===== config.mk =====
export PLATFORM = asap7
export DESIGN_NAME = cache_fill_sequencer_flat
export DESIGN_NICKNAME = d
export VERILOG_FILES = /design/src/rtl/cache_pkg.sv /design/src/rtl/cache_fill_sequencer_if.sv /design/src/rtl/onehot_decoder.sv /design/src/rtl/cache_fill_sequencer.sv /design/src/flat_wrapper.sv
export SDC_FILE = /design/constraint.sdc
export NUM_CORES = 1
export LEC_CHECK = 0
export BUFFER_PORTS_ARGS = -buffer_cell BUFx2_ASAP7_75t_R
export CAP_MARGIN = 20
export CELL_PAD_IN_SITES_DETAIL_PLACEMENT = 1
export CELL_PAD_IN_SITES_GLOBAL_PLACEMENT = 2
export CORE_AREA = 1 1 13.7 13.9
export CORNER = TC
export DETAILED_ROUTE_END_ITERATION = 8
export DIE_AREA = 0 0 14.7 14.9
export HOLD_SLACK_MARGIN = 3.0
export PLACE_DENSITY_LB_ADDON = 0.12
export SLEW_MARGIN = 20
export SYNTH_ARGS = -nofsm -noshare
export SYNTH_HDL_FRONTEND = slang
export SYNTH_HIERARCHICAL = 1
export SYNTH_MINIMUM_KEEP_SIZE = 0
export SYNTH_SLANG_ARGS = --single-unit

===== constraint.sdc =====
# times in ps, capacitances in fF
create_clock -name clk -period 430 [get_ports clk]
set_clock_uncertainty 5 [all_clocks]
set_input_delay 43 -clock clk [delete_from_list [all_inputs] [get_ports clk]]
set_output_delay 43 -clock clk [all_outputs]
set_load 1 [all_outputs]

===== src/rtl/cache_pkg.sv =====
// cache_pkg: geometry, fill FSM states and address field helpers for the cache fill sequencer
package cache_pkg;
  localparam int ADDR_W     = 16;
  localparam int BYTE_W     = 1;
  localparam int WORD_SEL_W = 3;
  localparam int SET_W      = 7;
  localparam int WORDS      = 2 ** WORD_SEL_W;
  localparam int SETS       = 2 ** SET_W;
  localparam int CNT_W      = WORD_SEL_W + 1;
  localparam int WORD_LSB   = BYTE_W;
  localparam int SET_LSB    = BYTE_W + WORD_SEL_W;
  typedef enum logic [1:0] {IDLE, FILL, DONE} fill_state_t;
  function automatic logic [SET_W-1:0] addr_set(input logic [ADDR_W-1:0] a);
    return a[SET_LSB +: SET_W];
  endfunction
  function automatic logic [WORD_SEL_W-1:0] addr_word(input logic [ADDR_W-1:0] a);
    return a[WORD_LSB +: WORD_SEL_W];
  endfunction
  function automatic logic [ADDR_W-1:0] with_word(input logic [ADDR_W-1:0] a,
                                                  input logic [WORD_SEL_W-1:0] w);
    logic [ADDR_W-1:0] r;
    r = a;
    r[WORD_LSB +: WORD_SEL_W] = w;
    r[BYTE_W-1:0] = '0;
    return r;
  endfunction
  function automatic logic [ADDR_W-1:0] block_base(input logic [ADDR_W-1:0] a);
    return with_word(a, '0);
  endfunction
endpackage


===== src/rtl/cache_fill_sequencer_if.sv =====
// cache_fill_if: CPU access, memory read and cache array enable signals of the fill sequencer
interface cache_fill_if;
  import cache_pkg::*;
  logic [ADDR_W-1:0] addr;
  logic              miss;
  logic              mem_valid;
  logic [SETS-1:0]   set_en;
  logic [WORDS-1:0]  word_en;
  logic              data_we;
  logic              tag_we;
  logic              mem_req;
  logic [ADDR_W-1:0] mem_addr;
  logic              busy;
  logic              fill_done;
  modport master (output addr, miss, mem_valid,
                  input  set_en, word_en, data_we, tag_we, mem_req, mem_addr, busy, fill_done);
  modport slave  (input  addr, miss, mem_valid,
                  output set_en, word_en, data_we, tag_we, mem_req, mem_addr, busy, fill_done);
endinterface


===== src/rtl/onehot_decoder.sv =====
// onehot_decoder: binary select to one-hot enable vector
module onehot_decoder #(
  parameter int IN_W = 3
) (
  input  logic [IN_W-1:0]      sel_i,
  output logic [2**IN_W-1:0]   onehot_o
);
  localparam int N = 2 ** IN_W;
  assign onehot_o = N'(1) << sel_i;
endmodule


===== src/rtl/cache_fill_sequencer.sv =====
// cache_fill_sequencer: idle set/word decode, pipelined block fill from memory, tag write and done pulse
module cache_fill_sequencer
  import cache_pkg::*;
(
  input  logic         clk,
  input  logic         rst_n,
  cache_fill_if.slave  bus
);
  fill_state_t           state_q, state_d;
  logic [CNT_W-1:0]      issue_q, issue_d, recv_q, recv_d;
  logic [ADDR_W-1:0]     base_q, base_d;
  logic [WORD_SEL_W-1:0] word_q, word_d;
  logic [SET_W-1:0]      set_sel;
  logic [WORD_SEL_W-1:0] word_sel;
  logic [WORDS-1:0]      word_dec;
  logic                  word_on, req, rx;
  onehot_decoder #(.IN_W(SET_W))      u_set_dec  (.sel_i(set_sel),  .onehot_o(bus.set_en));
  onehot_decoder #(.IN_W(WORD_SEL_W)) u_word_dec (.sel_i(word_sel), .onehot_o(word_dec));
  always_ff @(posedge clk or negedge rst_n) begin
    if (!rst_n) begin
      state_q <= IDLE;
      issue_q <= '0;
      recv_q  <= '0;
      base_q  <= '0;
      word_q  <= '0;
    end else begin
      state_q <= state_d;
      issue_q <= issue_d;
      recv_q  <= recv_d;
      base_q  <= base_d;
      word_q  <= word_d;
    end
  end
  always_comb begin
    state_d       = state_q;
    issue_d       = issue_q;
    recv_d        = recv_q;
    base_d        = base_q;
    word_d        = word_q;
    set_sel       = addr_set(bus.addr);
    word_sel      = addr_word(bus.addr);
    word_on       = 1'b0;
    req           = 1'b0;
    rx            = 1'b0;
    bus.data_we   = 1'b0;
    bus.tag_we    = 1'b0;
    bus.mem_addr  = '0;
    bus.busy      = 1'b0;
    bus.fill_done = 1'b0;
    unique case (state_q)
      IDLE: begin
        bus.busy = bus.miss;
        word_on  = 1'b1;
        if (bus.miss) begin
          base_d  = block_base(bus.addr);
          word_d  = addr_word(bus.addr);
          issue_d = '0;
          recv_d  = '0;
          state_d = FILL;
        end
      end
      FILL: begin
        bus.busy     = 1'b1;
        set_sel      = addr_set(base_q);
        req          = issue_q < CNT_W'(WORDS);
        bus.mem_addr = req ? with_word(base_q, issue_q[WORD_SEL_W-1:0]) : base_q;
        issue_d      = issue_q + CNT_W'(req);
        // a return only counts against a request already issued in an earlier cycle
        rx           = bus.mem_valid && (recv_q < issue_q);
        word_sel     = recv_q[WORD_SEL_W-1:0];
        word_on      = rx;
        bus.data_we  = rx;
        recv_d       = recv_q + CNT_W'(rx);
        if (rx && recv_q == CNT_W'(WORDS - 1)) begin
          bus.tag_we = 1'b1;
          state_d    = DONE;
        end
      end
      DONE: begin
        bus.busy      = 1'b1;
        bus.fill_done = 1'b1;
        set_sel       = addr_set(base_q);
        word_sel      = word_q;
        word_on       = 1'b1;
        bus.mem_addr  = base_q;
        state_d       = IDLE;
      end
      default: state_d = IDLE;
    endcase
  end
  assign bus.mem_req = req;
  // word enables are forced off while reset is held, even though IDLE decodes addr
  assign bus.word_en = (word_on && rst_n) ? word_dec : '0;
endmodule

===== src/flat_wrapper.sv =====
// flat-port wrapper written by rule: the top's interface ports become plain ports
module cache_fill_sequencer_flat import cache_pkg::*;
  (clk, rst_n, bus_addr, bus_miss, bus_mem_valid, bus_set_en, bus_word_en, bus_data_we, bus_tag_we, bus_mem_req, bus_mem_addr, bus_busy, bus_fill_done);
  cache_fill_if bus_i ();
  input  logic clk;
  input  logic rst_n;
  input wire logic [$bits(bus_i.addr)-1:0] bus_addr;
  input wire logic [$bits(bus_i.miss)-1:0] bus_miss;
  input wire logic [$bits(bus_i.mem_valid)-1:0] bus_mem_valid;
  output wire logic [$bits(bus_i.set_en)-1:0] bus_set_en;
  output wire logic [$bits(bus_i.word_en)-1:0] bus_word_en;
  output wire logic [$bits(bus_i.data_we)-1:0] bus_data_we;
  output wire logic [$bits(bus_i.tag_we)-1:0] bus_tag_we;
  output wire logic [$bits(bus_i.mem_req)-1:0] bus_mem_req;
  output wire logic [$bits(bus_i.mem_addr)-1:0] bus_mem_addr;
  output wire logic [$bits(bus_i.busy)-1:0] bus_busy;
  output wire logic [$bits(bus_i.fill_done)-1:0] bus_fill_done;
  assign bus_i.addr = bus_addr;
  assign bus_i.miss = bus_miss;
  assign bus_i.mem_valid = bus_mem_valid;
  assign bus_set_en = bus_i.set_en;
  assign bus_word_en = bus_i.word_en;
  assign bus_data_we = bus_i.data_we;
  assign bus_tag_we = bus_i.tag_we;
  assign bus_mem_req = bus_i.mem_req;
  assign bus_mem_addr = bus_i.mem_addr;
  assign bus_busy = bus_i.busy;
  assign bus_fill_done = bus_i.fill_done;
  cache_fill_sequencer u_core (.clk(clk), .rst_n(rst_n), .bus(bus_i));
endmodule

==> results.md, run 1 <==
- Status: complete, but fails checks
- Failing checks: setup timing
- Row Count: 47
- DP HPWL: 1.138 mm
- Final Cell Area: 64.65 µm²
- Initial Util: 0.2672
- # setup viols final: 1
- Total Wirelength: about 1.6 mm
- Crit path capture type: output port
- Yosys cell types: 38
- Clock sink total: 25
- FMAX: roughly 2300 MHz
- Worst-Skew Late Latency: 56 ps
- Clock Tree Root: BUFx4
- Top cell type by total area after synthesis: DFFASRHQNx1
- Worst-path clk slew: about 30 ps
- Fin. Hold Viols: 0
- Final worst slack: -0.2042 ps
- First-pass GRT wire length: about 2.3 mm
- Number of global-route vias before repair: 4090
- Overflow after GRT: 0
- Most common cell after layout, fill and taps aside: BUFx2
- Final std cells w/o fill: approximately 700
- Synth Instances: 374
- Starting DRT DRC Count: 130
- Max Transition Viols Final: 0
- Minimum clock period: roughly 430 ps
- TritonCTS clock tree: built
- Vias: 4581
- Worst hold path type: in -> reg
- Crit Path Class: reg -> out
- Placed cell area: approximately 57 µm²
- Reg2reg path depth: 7
- Net count, final: about 630
- Clk buf depth: 2
- Flop and latch count out of synthesis: 25
- Worst Setup Start Kind: flop
- Cell Area, Synth: between 40 and 50 µm²
- Commonest non-fill, non-tap cells in the layout: BUFx2 (159), AND3x1 (71), BUFx3 (67), NOR2x1 (45)
- Antenna-violating nets left: 0
- Largest cells by area after synthesis: DFFASRHQNx1 (22%), AND3x1 (15%), NOR2x1 (9.6%), AND2x2 (5.7%), AO21x1 (5.3%)
- I/O pins: about 180
- CTS Buf Count: 3
- Yosys warns: 35
- Final period util: 1.000
- CP required: 382 ps
- GP Congestion: 0.5535
- Total GRT Usage: 0.07989
- Max VDD drop: between 4 and 5 mV
- Hold depth: 2
- H-Tree Depth: 1
- Placed Cells: 644
- Avg Synthesized Cell Area: 0.1146 µm²
- Final core occ: 0.4032
- Yosys top cell area share: 0.2212
- Drt drc: 0
- Vias per inst: between 6 and 7
- Worst slew margin: 0.5464
- Post-DR wirelength/cell: between 2 and 2.5 µm
- Largest fanout on the critical path: 23
- Die area: 219.0 µm²
- Area growth, synth to finish: 50.87%
- Port-buffer cells: around 170
- CP arrival: between 300 and 400 ps
- Pwr/cell area: approximately 16000 nW/µm²
- Sequential area share after synthesis: 0.2212
- Max_cap viols: 0
- Worst slew pin tran: 145.2 ps
- RSZ-0062 raised after global routing: true
- Die W: 14.70 µm
- Largest net degree at the start of global routing: 34
- Core box area: approximately 160 µm²
- Static leakage: roughly 65 nW
- First drt pass iteration count: 4
- N_diodes: 0
- Layout cell share with drive strength beyond 1: 0.5881
- Die Height: roughly 15 µm
-- worst paths after layout --
| path | startpoint | endpoint | slack (ps) |
|---|---|---|---|
| worst max-delay path | u_core/state_q[0]$_DFFE_PN0P_ | bus_set_en[30] | -0.2 |
| worst min-delay path | bus_addr[8] | u_core/base_q[8]$_DFFE_PN0P_ | 6 |
| worst max register to register | u_core/state_q[0]$_DFFE_PN0P_ | u_core/base_q[6]$_DFFE_PN0P_ | 117 |
| worst min register to register | u_core/issue_q[3]$_DFFE_PN0P_ | u_core/issue_q[3]$_DFFE_PN0P_ | 60 |
| max in group asynchronous | rst_n | u_core/recv_q[0]$_DFFE_PN0P_ | 371 |
| min in group asynchronous | rst_n | u_core/issue_q[2]$_DFFE_PN0P_ | 13 |
-- cell type report --
cell class | count | area, µm²
clock buffers | 4 | 0.5103
fillers | 1117 | 95.70
inverters | 25 | 1.385
multi-input cells | 291 | 30.30
flip-flops and latches | 25 | 9.477
well taps | 94 | 2.741
tie cells | 26 | 1.137
repair buffers | 236 | 19.10
-- Yosys cell counts --
cell,instances
AND4x1,22
TIEHIx1,1
AO21x1,26
NOR2x2,3
TIELOx1,1
OAI21x1,2
OR3x1,11
AO22x1,1
DFFASRHQNx1,25
NAND3x1,2
INVx1,12
OA21x2,3
AND3x2,17
AND3x4,6
AO221x1,2
AO221x2,1
BUFx3,15
AND3x1,72
OR4x1,1
AOI211x1,3
AND2x2,28
NOR2x1,47
NOR3x1,1
AND4x2,11
BUFx4f,2
BUFx2,16
BUFx6f,4
INVx2,12
AO31x2,1
BUFx12f,2
INVx4,1
NAND2x1,6
OR4x2,1
OA211x2,5
AND2x4,4
XOR2x2,1
AOI21x1,1
AND5x1,5
-- critical path, cell delays in order, from the launching register on --
cell and delay, ps:
DFFASRHQNx1 69, BUFx3 27, AND2x4 22, NOR2x2 23
NOR2x1 19, AO21x2 41, INVx2 17, AND2x6 33
AND4x2 40, BUFx2 21
-- layer usage --
layer / up-vias / track usage / routed length [µm]
M1: 1763 / - / -
M2: 2458 / 0.1977 / 684
M3: 291 / 0.1466 / 734
M4: 69 / 0.02811 / 171
M5: 0 / 0.01823 / 45
M6: 0 / 0 / 0
M7: - / 0 / 0
-- metrics by stage --
step	worst slack [ps]	hold slack [ps]	power, mW	TNS, ps
after floorplan	33.87	16.84	0.7541	0
after global placement	12.76	62.61	0.8369	0
after detailed placement	7.735	63.04	0.8427	0
after CTS	-3.161	3.839	0.9539	-7.785
after global routing	-8.456	2.395	1.105	-159.7
final	-0.2042	6.407	1.058	-0.2042
-- report_power, final --
group	internal [mW]	switching (mW)	leakage, nW	total (mW)
clock	0.0225	0.0227	0.665	0.0451
combinational	0.371	0.492	60.0	0.863
sequential	0.113	0.0363	4.27	0.149
total	0.507	0.551	64.9	1.06
-- sequential cells by signal, summed over array words and instances, names as in the netlist --
register	cells
u_core/issue_q	4
u_core/word_q	3
u_core/base_q	12
u_core/state_q	2
u_core/recv_q	4
-- cell families (layout without fill, tap and decap cells) --
group | count (synthesis) | after routing | synth area share
AND/OR/NAND/NOR | 237 | 243 | 0.5400
buffers and inverters | 64 | 265 | 0.1198
AO/OA/AOI/OAI | 45 | 47 | 0.1133
flip-flops | 25 | 25 | 0.2212
other | 2 | 26 | 0.002042
XOR/XNOR | 1 | 1 | 0.003743
-- repair_timing --
| action | in CTS | in global routing |
|---|---|---|
| setup buffers | 10 | 19 |
| setup endpoints to repair | 128 | 116 |
| gates resized for setup | 24 | 52 |
| hold endpoints to repair | 17 | 1 |
| hold buffers | 14 | 1 |
| cloned | 4 | 6 |
| pin swaps | 4 | 25 |
No activity file was read; power rests on OpenSTA's default activity.
==> run 2, diff against run 1 <==
--- a/config.mk
+++ b/config.mk
@@ -6,12 +6,11 @@
 export NUM_CORES = 1
 export LEC_CHECK = 0
+export ABC_CLOCK_PERIOD_IN_PS = 430
 export BUFFER_PORTS_ARGS = -buffer_cell BUFx2_ASAP7_75t_R
 export CAP_MARGIN = 20
-export CELL_PAD_IN_SITES_DETAIL_PLACEMENT = 1
-export CELL_PAD_IN_SITES_GLOBAL_PLACEMENT = 2
-export CORE_AREA = 1 1 13.7 13.9
+export CORE_AREA = 1 1 10.6 10.8
 export CORNER = TC
 export DETAILED_ROUTE_END_ITERATION = 8
-export DIE_AREA = 0 0 14.7 14.9
+export DIE_AREA = 0 0 11.6 11.8
 export HOLD_SLACK_MARGIN = 3.0
 export PLACE_DENSITY_LB_ADDON = 0.12
==> constraint.sdc (replaced) <==
# times in ps, capacitances in fF
create_clock -name clk -period 430 [get_ports clk]
set_clock_uncertainty 5 [all_clocks]
set_input_delay 86 -clock clk [delete_from_list [all_inputs] [get_ports clk]]
set_output_delay 86 -clock clk [all_outputs]
set_load 1 [all_outputs]
==> run 2 against run 1 <==
  * The run still ends with setup timing unresolved
  * Largest power group unchanged
  * Register-to-register slack better by 30 ps
  * Highest routed layer unchanged
  * First-iteration DRC count is 25% higher
  * Power is 5.1% higher
  * Via count is 0.22% lower
  * Non-clock buffer count is 8 lower
  * Die area is 38% lower
  * Critical path depth is 2 higher
  * Clock-buffer cell count stayed put
  * Combinational power is 7.0% higher
==> results.md, run 2 (synthesis results as in run 1) <==
- Die W: between 10 and 15 µm
- I/O pins: between 150 and 200
- Wl on M2: between 400 and 500 µm
- Clock sink total: 25
- P_int: 0.5524 mW
- Vias per inst: between 6 and 7
- Initial Util: 0.4612
- Worst slew pin tran: a little under 100 ps
- RSZ-0062 raised after global routing: true
- Clock Tree Root: BUFx2
- Total GRT Usage: 0.1138
- DP HPWL: about 990 µm
- Sw Share: 0.5030
- Placed cell area: ~60 µm²
- CP arrival: around 380 ps
- Clock power frac: 0.035
- CTS Hold Bufs: 0
- Largest net degree at the start of global routing: 33
- Worst slew margin: 0.6907
- Final worst slack: -43.37 ps
- Drt drc: 0
- Largest fanout on the critical path: 6
- # setup viols final: roughly 130
- H-Tree Depth: 1
- Worst Setup Start Kind: flop
- Overflow after GRT: 0
- Area growth, synth to finish: 52.70%
- Pwr/cell area: 16990 nW/µm²
- Final std cells w/o fill: around 670
- Die Height: approximately 12 µm
- Combinational share of power: 0.830
- CP required: 339 ps
- Static leakage: between 60 and 70 nW
- Port-buffer cells: 174
- Total Wirelength: ~1.4 mm
- Number of global-route vias before repair: 4109
- Worst-path clk slew: about 46 ps
- Routed wl M4: ~190 µm
- Clk buf depth: 2
- Crit path capture type: output port
- Psw: between 0.5 and 0.6 mW
- Most common cell after layout, fill and taps aside: BUFx2
- Vias: around 4600
- Largest register FFs: 12
- CP peak stage delay: 73 ps
- Net count, final: between 600 and 700
- Placed Cells: 643
- Routed M3 length: 646 µm
- Seq pwr share: 0.135
- Max_cap viols: 0
- FMAX: 2113 MHz
- Status: complete, but fails checks
- Worst Path Buf+Inv: 4
- Fin. Hold Viols: 0
- Row Count: 36
- Crit-path leading delay family: simple AND/OR/NAND/NOR gates
- Antenna-violating nets left: 0
- Layout cell share with drive strength beyond 1: 0.5940
- Post-DR wirelength/cell: about 2.0 µm
- CTS Buf Count: 3
- Final Cell Area: 65.44 µm²
- Core box area: roughly 93 µm²
- Biggest regs: u_core/base_q (12), u_core/issue_q (4), u_core/recv_q (4)
- Final period util: 1.101
- Die area: approximately 140 µm²
- TritonCTS clock tree: built
- Commonest non-fill, non-tap cells in the layout: BUFx2 (108), BUFx3 (96), AND3x1 (71), NOR2x1 (36)
- Pre-CTS WS: 4.287 ps
- Starting DRT DRC Count: between 150 and 200
- First-pass GRT wire length: 2.059 mm
- N_diodes: 0
- Minimum clock period: between 400 and 500 ps
- Crit Path Class: reg -> out
- First drt pass iteration count: 4
- Worst-Skew Late Latency: approximately 52 ps
- Slowest-stage cell, CP: DFFASRHQNx1
- Worst hold path type: in -> reg
- Max VDD drop: roughly 4.8 mV
- Final core occ: 0.7043
- Worst-path cell chain: BUFx3, AND2x4, NOR2x2, BUFx6f, NOR2x2, AO21x2, BUFx6f, AND2x4, AND3x4, AND2x2, BUFx2
- GP Congestion: 0.5507
- Max Transition Viols Final: 0
- Biggest register: u_core/base_q
- Failing checks: setup timing
-- run 2: final timing paths --
path                                               startpoint                            end  slack [ps]  cells after the start
worst max-delay path            u_core/state_q[0]$_DFFE_PN0P_                 bus_set_en[99]         -43                     11
worst min register to register  u_core/issue_q[3]$_DFFE_PN0P_  u_core/issue_q[3]$_DFFE_PN0P_          58                      1
worst min-delay path                             bus_addr[11]  u_core/base_q[11]$_DFFE_PN0P_          42                      2
min in group asynchronous                               rst_n   u_core/recv_q[0]$_DFFE_PN0P_          52                      2
worst max register to register   u_core/recv_q[0]$_DFFE_PN0P_   u_core/recv_q[2]$_DFFE_PN0P_         147                      5
max in group asynchronous                               rst_n  u_core/base_q[12]$_DFFE_PN0P_         333                      2
-- run 2: cell type report --
type                       count  area [µm²]
sequential                    25       9.477
tap                           72       2.100
multi-input combinational    288       30.59
inverter                      25       1.400
timing repair buffer         228       20.31
fill                         543       27.47
tie                           26       1.137
clock buffer                   4      0.4228
-- run 2: routing by layer --
metal	GRT usage	part of all wire	up-vias
M7	0	0	-
M6	0	0	0
M5	0.02728	0.042	0
M4	0.04827	0.14	84
M3	0.2308	0.47	380
M2	0.2491	0.35	2371
M1	-	-	1736
-- run 2: what timing repair did --
item                       4_1_cts  5_1_grt
setup buffers                    7        3
setup endpoints to repair      128      136
pin swaps                       20       24
gates cloned                    10        1
gates resized for setup        116       17
-- run 2: power groups by stage --
stage                     combinational, mW  sequential [mW]  clock [mW]
after floorplan                       0.610            0.146           0
after global placement                0.749            0.148           0
after detailed placement              0.757            0.149           0
after CTS                             0.885            0.148      0.0387
after global routing                  0.956            0.153      0.0403
final                                 0.923            0.150      0.0390
-- run 2: metrics by stage --
step	setup TNS (ps)	hold WS [ps]	power, mW
floorplan	0	56.13	0.7559
global placement	0	59.21	0.8963
finish	-4428	41.52	1.112
CTS	-4247	42.20	1.071
detailed placement	0	59.09	0.9054
global route	-5863	39.71	1.149
==> run 3, diff against run 2 <==
ABC_CLOCK_PERIOD_IN_PS = 556   (was 430)
clock period = 556 ps   (was 430 ps; I/O delays follow)
==> run 3 against run 2 <==
  * Critical path depth down 1
  * Flip-flop and latch count unchanged
  * Hold slack better by 16 ps
  * Via count down 7.5%
  * Wire length down 12%
  * Final cell count down 6.6%
  * Highest routed layer unchanged
  * Sequential power down 24%
  * Combinational power down 42%
  * The run now ends clean
  * First-iteration DRC count down 13%
  * Core utilization down 8.9 points
==> results.md, run 3 (synthesis results as in run 1) <==
- Largest register FFs: 12
- I/O pins: 177
- CTS Hold Bufs: 0
- Worst slew pin tran: roughly 140 ps
- CTS Buf Count: 3
- Net count, final: roughly 570
- Die W: 11.60 µm
- RSZ-0062 raised after global routing: false
- Grt M3 use: 0.1921
- CP startpoint: u_core/state_q[0]$_DFFE_PN0P_
- Final core occ: 0.6152
- Min-delay src: u_core/issue_q[3]$_DFFE_PN0P_
- Largest fanout on the critical path: 27
- Max VDD drop: 3.521 mV
- Drt drc: 0
- Register area: roughly 9.5 µm²
- Die Height: around 12 µm
- Starting DRT DRC Count: between 100 and 150
- Port-buffer cells: between 150 and 200
- H-Tree Depth: 1
- TritonCTS clock tree: built
- Total Wirelength: ~1.2 mm
- Post-DR wirelength/cell: ~1.9 µm
- Vias per inst: ~6.8
- Area growth, synth to finish: 33.38%
- Clk buf depth: 2
- Pre-CTS WS: about 23 ps
- GR Util M2: 0.2423
- Final period util: 0.9678
- Setup_tns: 0 ps
- Total GRT Usage: 0.1004
- Most common cell after layout, fill and taps aside: BUFx2
- First drt pass iteration count: 4
- Global routing usage on M4: 0.03111
- Worst slew margin: 0.5679
- Pwr/cell area: 11890 nW/µm²
- DP HPWL: a little over 900 µm
- Row Count: 36
- Number of global-route vias before repair: 3676
- Biggest register: u_core/base_q
- Die area: about 140 µm²
- Biggest regs: u_core/base_q (12), u_core/issue_q (4), u_core/recv_q (4)
- Status: finished clean
- Static leakage: around 54 nW
- GP Congestion: roughly 0.54
- Most Crowded Layer GR: M2
- Layout cell share with drive strength beyond 1: 0.5326
- Fill cells: slightly below 600
- Commonest non-fill, non-tap cells in the layout: BUFx2 (177), AND3x1 (72), NOR2x1 (46)
- Max Transition Viols Final: 0
- Clock sink total: 25
- Initial Util: 0.4612
- N_diodes: 0
- # setup viols final: 0
- Worst Setup Start Kind: flop
- Fin. Hold Viols: 0
- Crit Path Class: reg -> out
- Max_cap viols: 0
- Antenna-violating nets left: 0
- Vias: ~4200
- Minimum clock period: roughly 540 ps
- Worst hold path type: reg -> reg
- CP arrival: 422 ps
- Overflow after GRT: 0
- Worst-Skew Late Latency: approximately 50 ps
- Final worst slack: about 18 ps
- First-pass GRT wire length: roughly 1.8 mm
- Crit path capture type: output port
- Critical R2R Launch: u_core/issue_q[0]$_DFFE_PN0P_
- Core box area: between 90 and 100 µm²
- Worst-path clk slew: about 44 ps
- Largest net degree at the start of global routing: 34
- Area of the multi-input gates: 28.50 µm²
- Clock Tree Root: BUFx2
- CP required: roughly 440 ps
- FMAX: 1858 MHz
==> run 3: cell count changes in the layout (fill, tap and decap cells not counted), sizes merged <==
cell	delta
AND2	-1
BUF	-39
AND3	-4
==> run 3: cell type report <==
type                            instances  area share
Multi-Input combinational cell        283      0.4987
Timing Repair Buffer                  189      0.2485
Sequential cell                        25      0.1658
Tap cell                               72     0.03673
Inverter                               25     0.02296
Tie cell                               26     0.01990
Clock buffer                            4    0.007398
==> run 3: stage by stage <==
step           instances  power, mW  hold slack (ps)  instance area (µm²)
6_report             624     0.6795            57.13                57.15
3_5_place_dp         612     0.6223            59.28                55.48
2_1_floorplan        398     0.5832            56.13                43.90
4_1_cts              623     0.6668            57.26                56.79
3_3_place_gp         612     0.6159            58.78                55.48
5_1_grt              624     0.7091            59.71                57.15
==> run 3: what timing repair did <==
item,4_1_cts,5_1_grt
setup buffers,7,1
cloned,0,0
gates resized for setup,5,10
endpoints found under the hold margin,0,0
endpoints found under the setup margin,125,92
pin swaps,2,0
==> run 3: worst paths after layout <==
kind	to	slack (ps)	depth (start not counted)
worst max-delay path	bus_set_en[83]	18	10
worst min-delay path	u_core/issue_q[3]$_DFFE_PN0P_	57	1
worst max register to register	u_core/recv_q[1]$_DFFE_PN0P_	264	5
worst min register to register	u_core/issue_q[3]$_DFFE_PN0P_	57	1
max in group asynchronous	u_core/recv_q[2]$_DFFE_PN0P_	444	1
min in group asynchronous	u_core/recv_q[3]$_DFFE_PN0P_	69	1
==> run 3: report_power, final <==
| group | internal [mW] | switching (mW) |
|---|---|---|
| combinational | 0.206 | 0.329 |
| sequential | 0.0870 | 0.0273 |
| clock | 0.0131 | 0.0166 |
| total | 0.306 | 0.373 |
==> run 3: per-layer routing <==
metal / part of all wire / wire, µm
M2: 0.38 / 455
M3: 0.45 / 543
M4: 0.12 / 142
M5: 0.046 / 55
M6: 0 / 0
M7: 0 / 0
==> run 3: worst max-delay path: stages (launching register included) <==
cell,delay [ps]
DFFASRHQNx1,73
INVx2,28
AND2x4,35
NOR2x2,24
BUFx3,27
NOR2x1,13
AO21x2,33
AND2x6,40
AND3x1,42
AND3x1,29
BUFx2,20
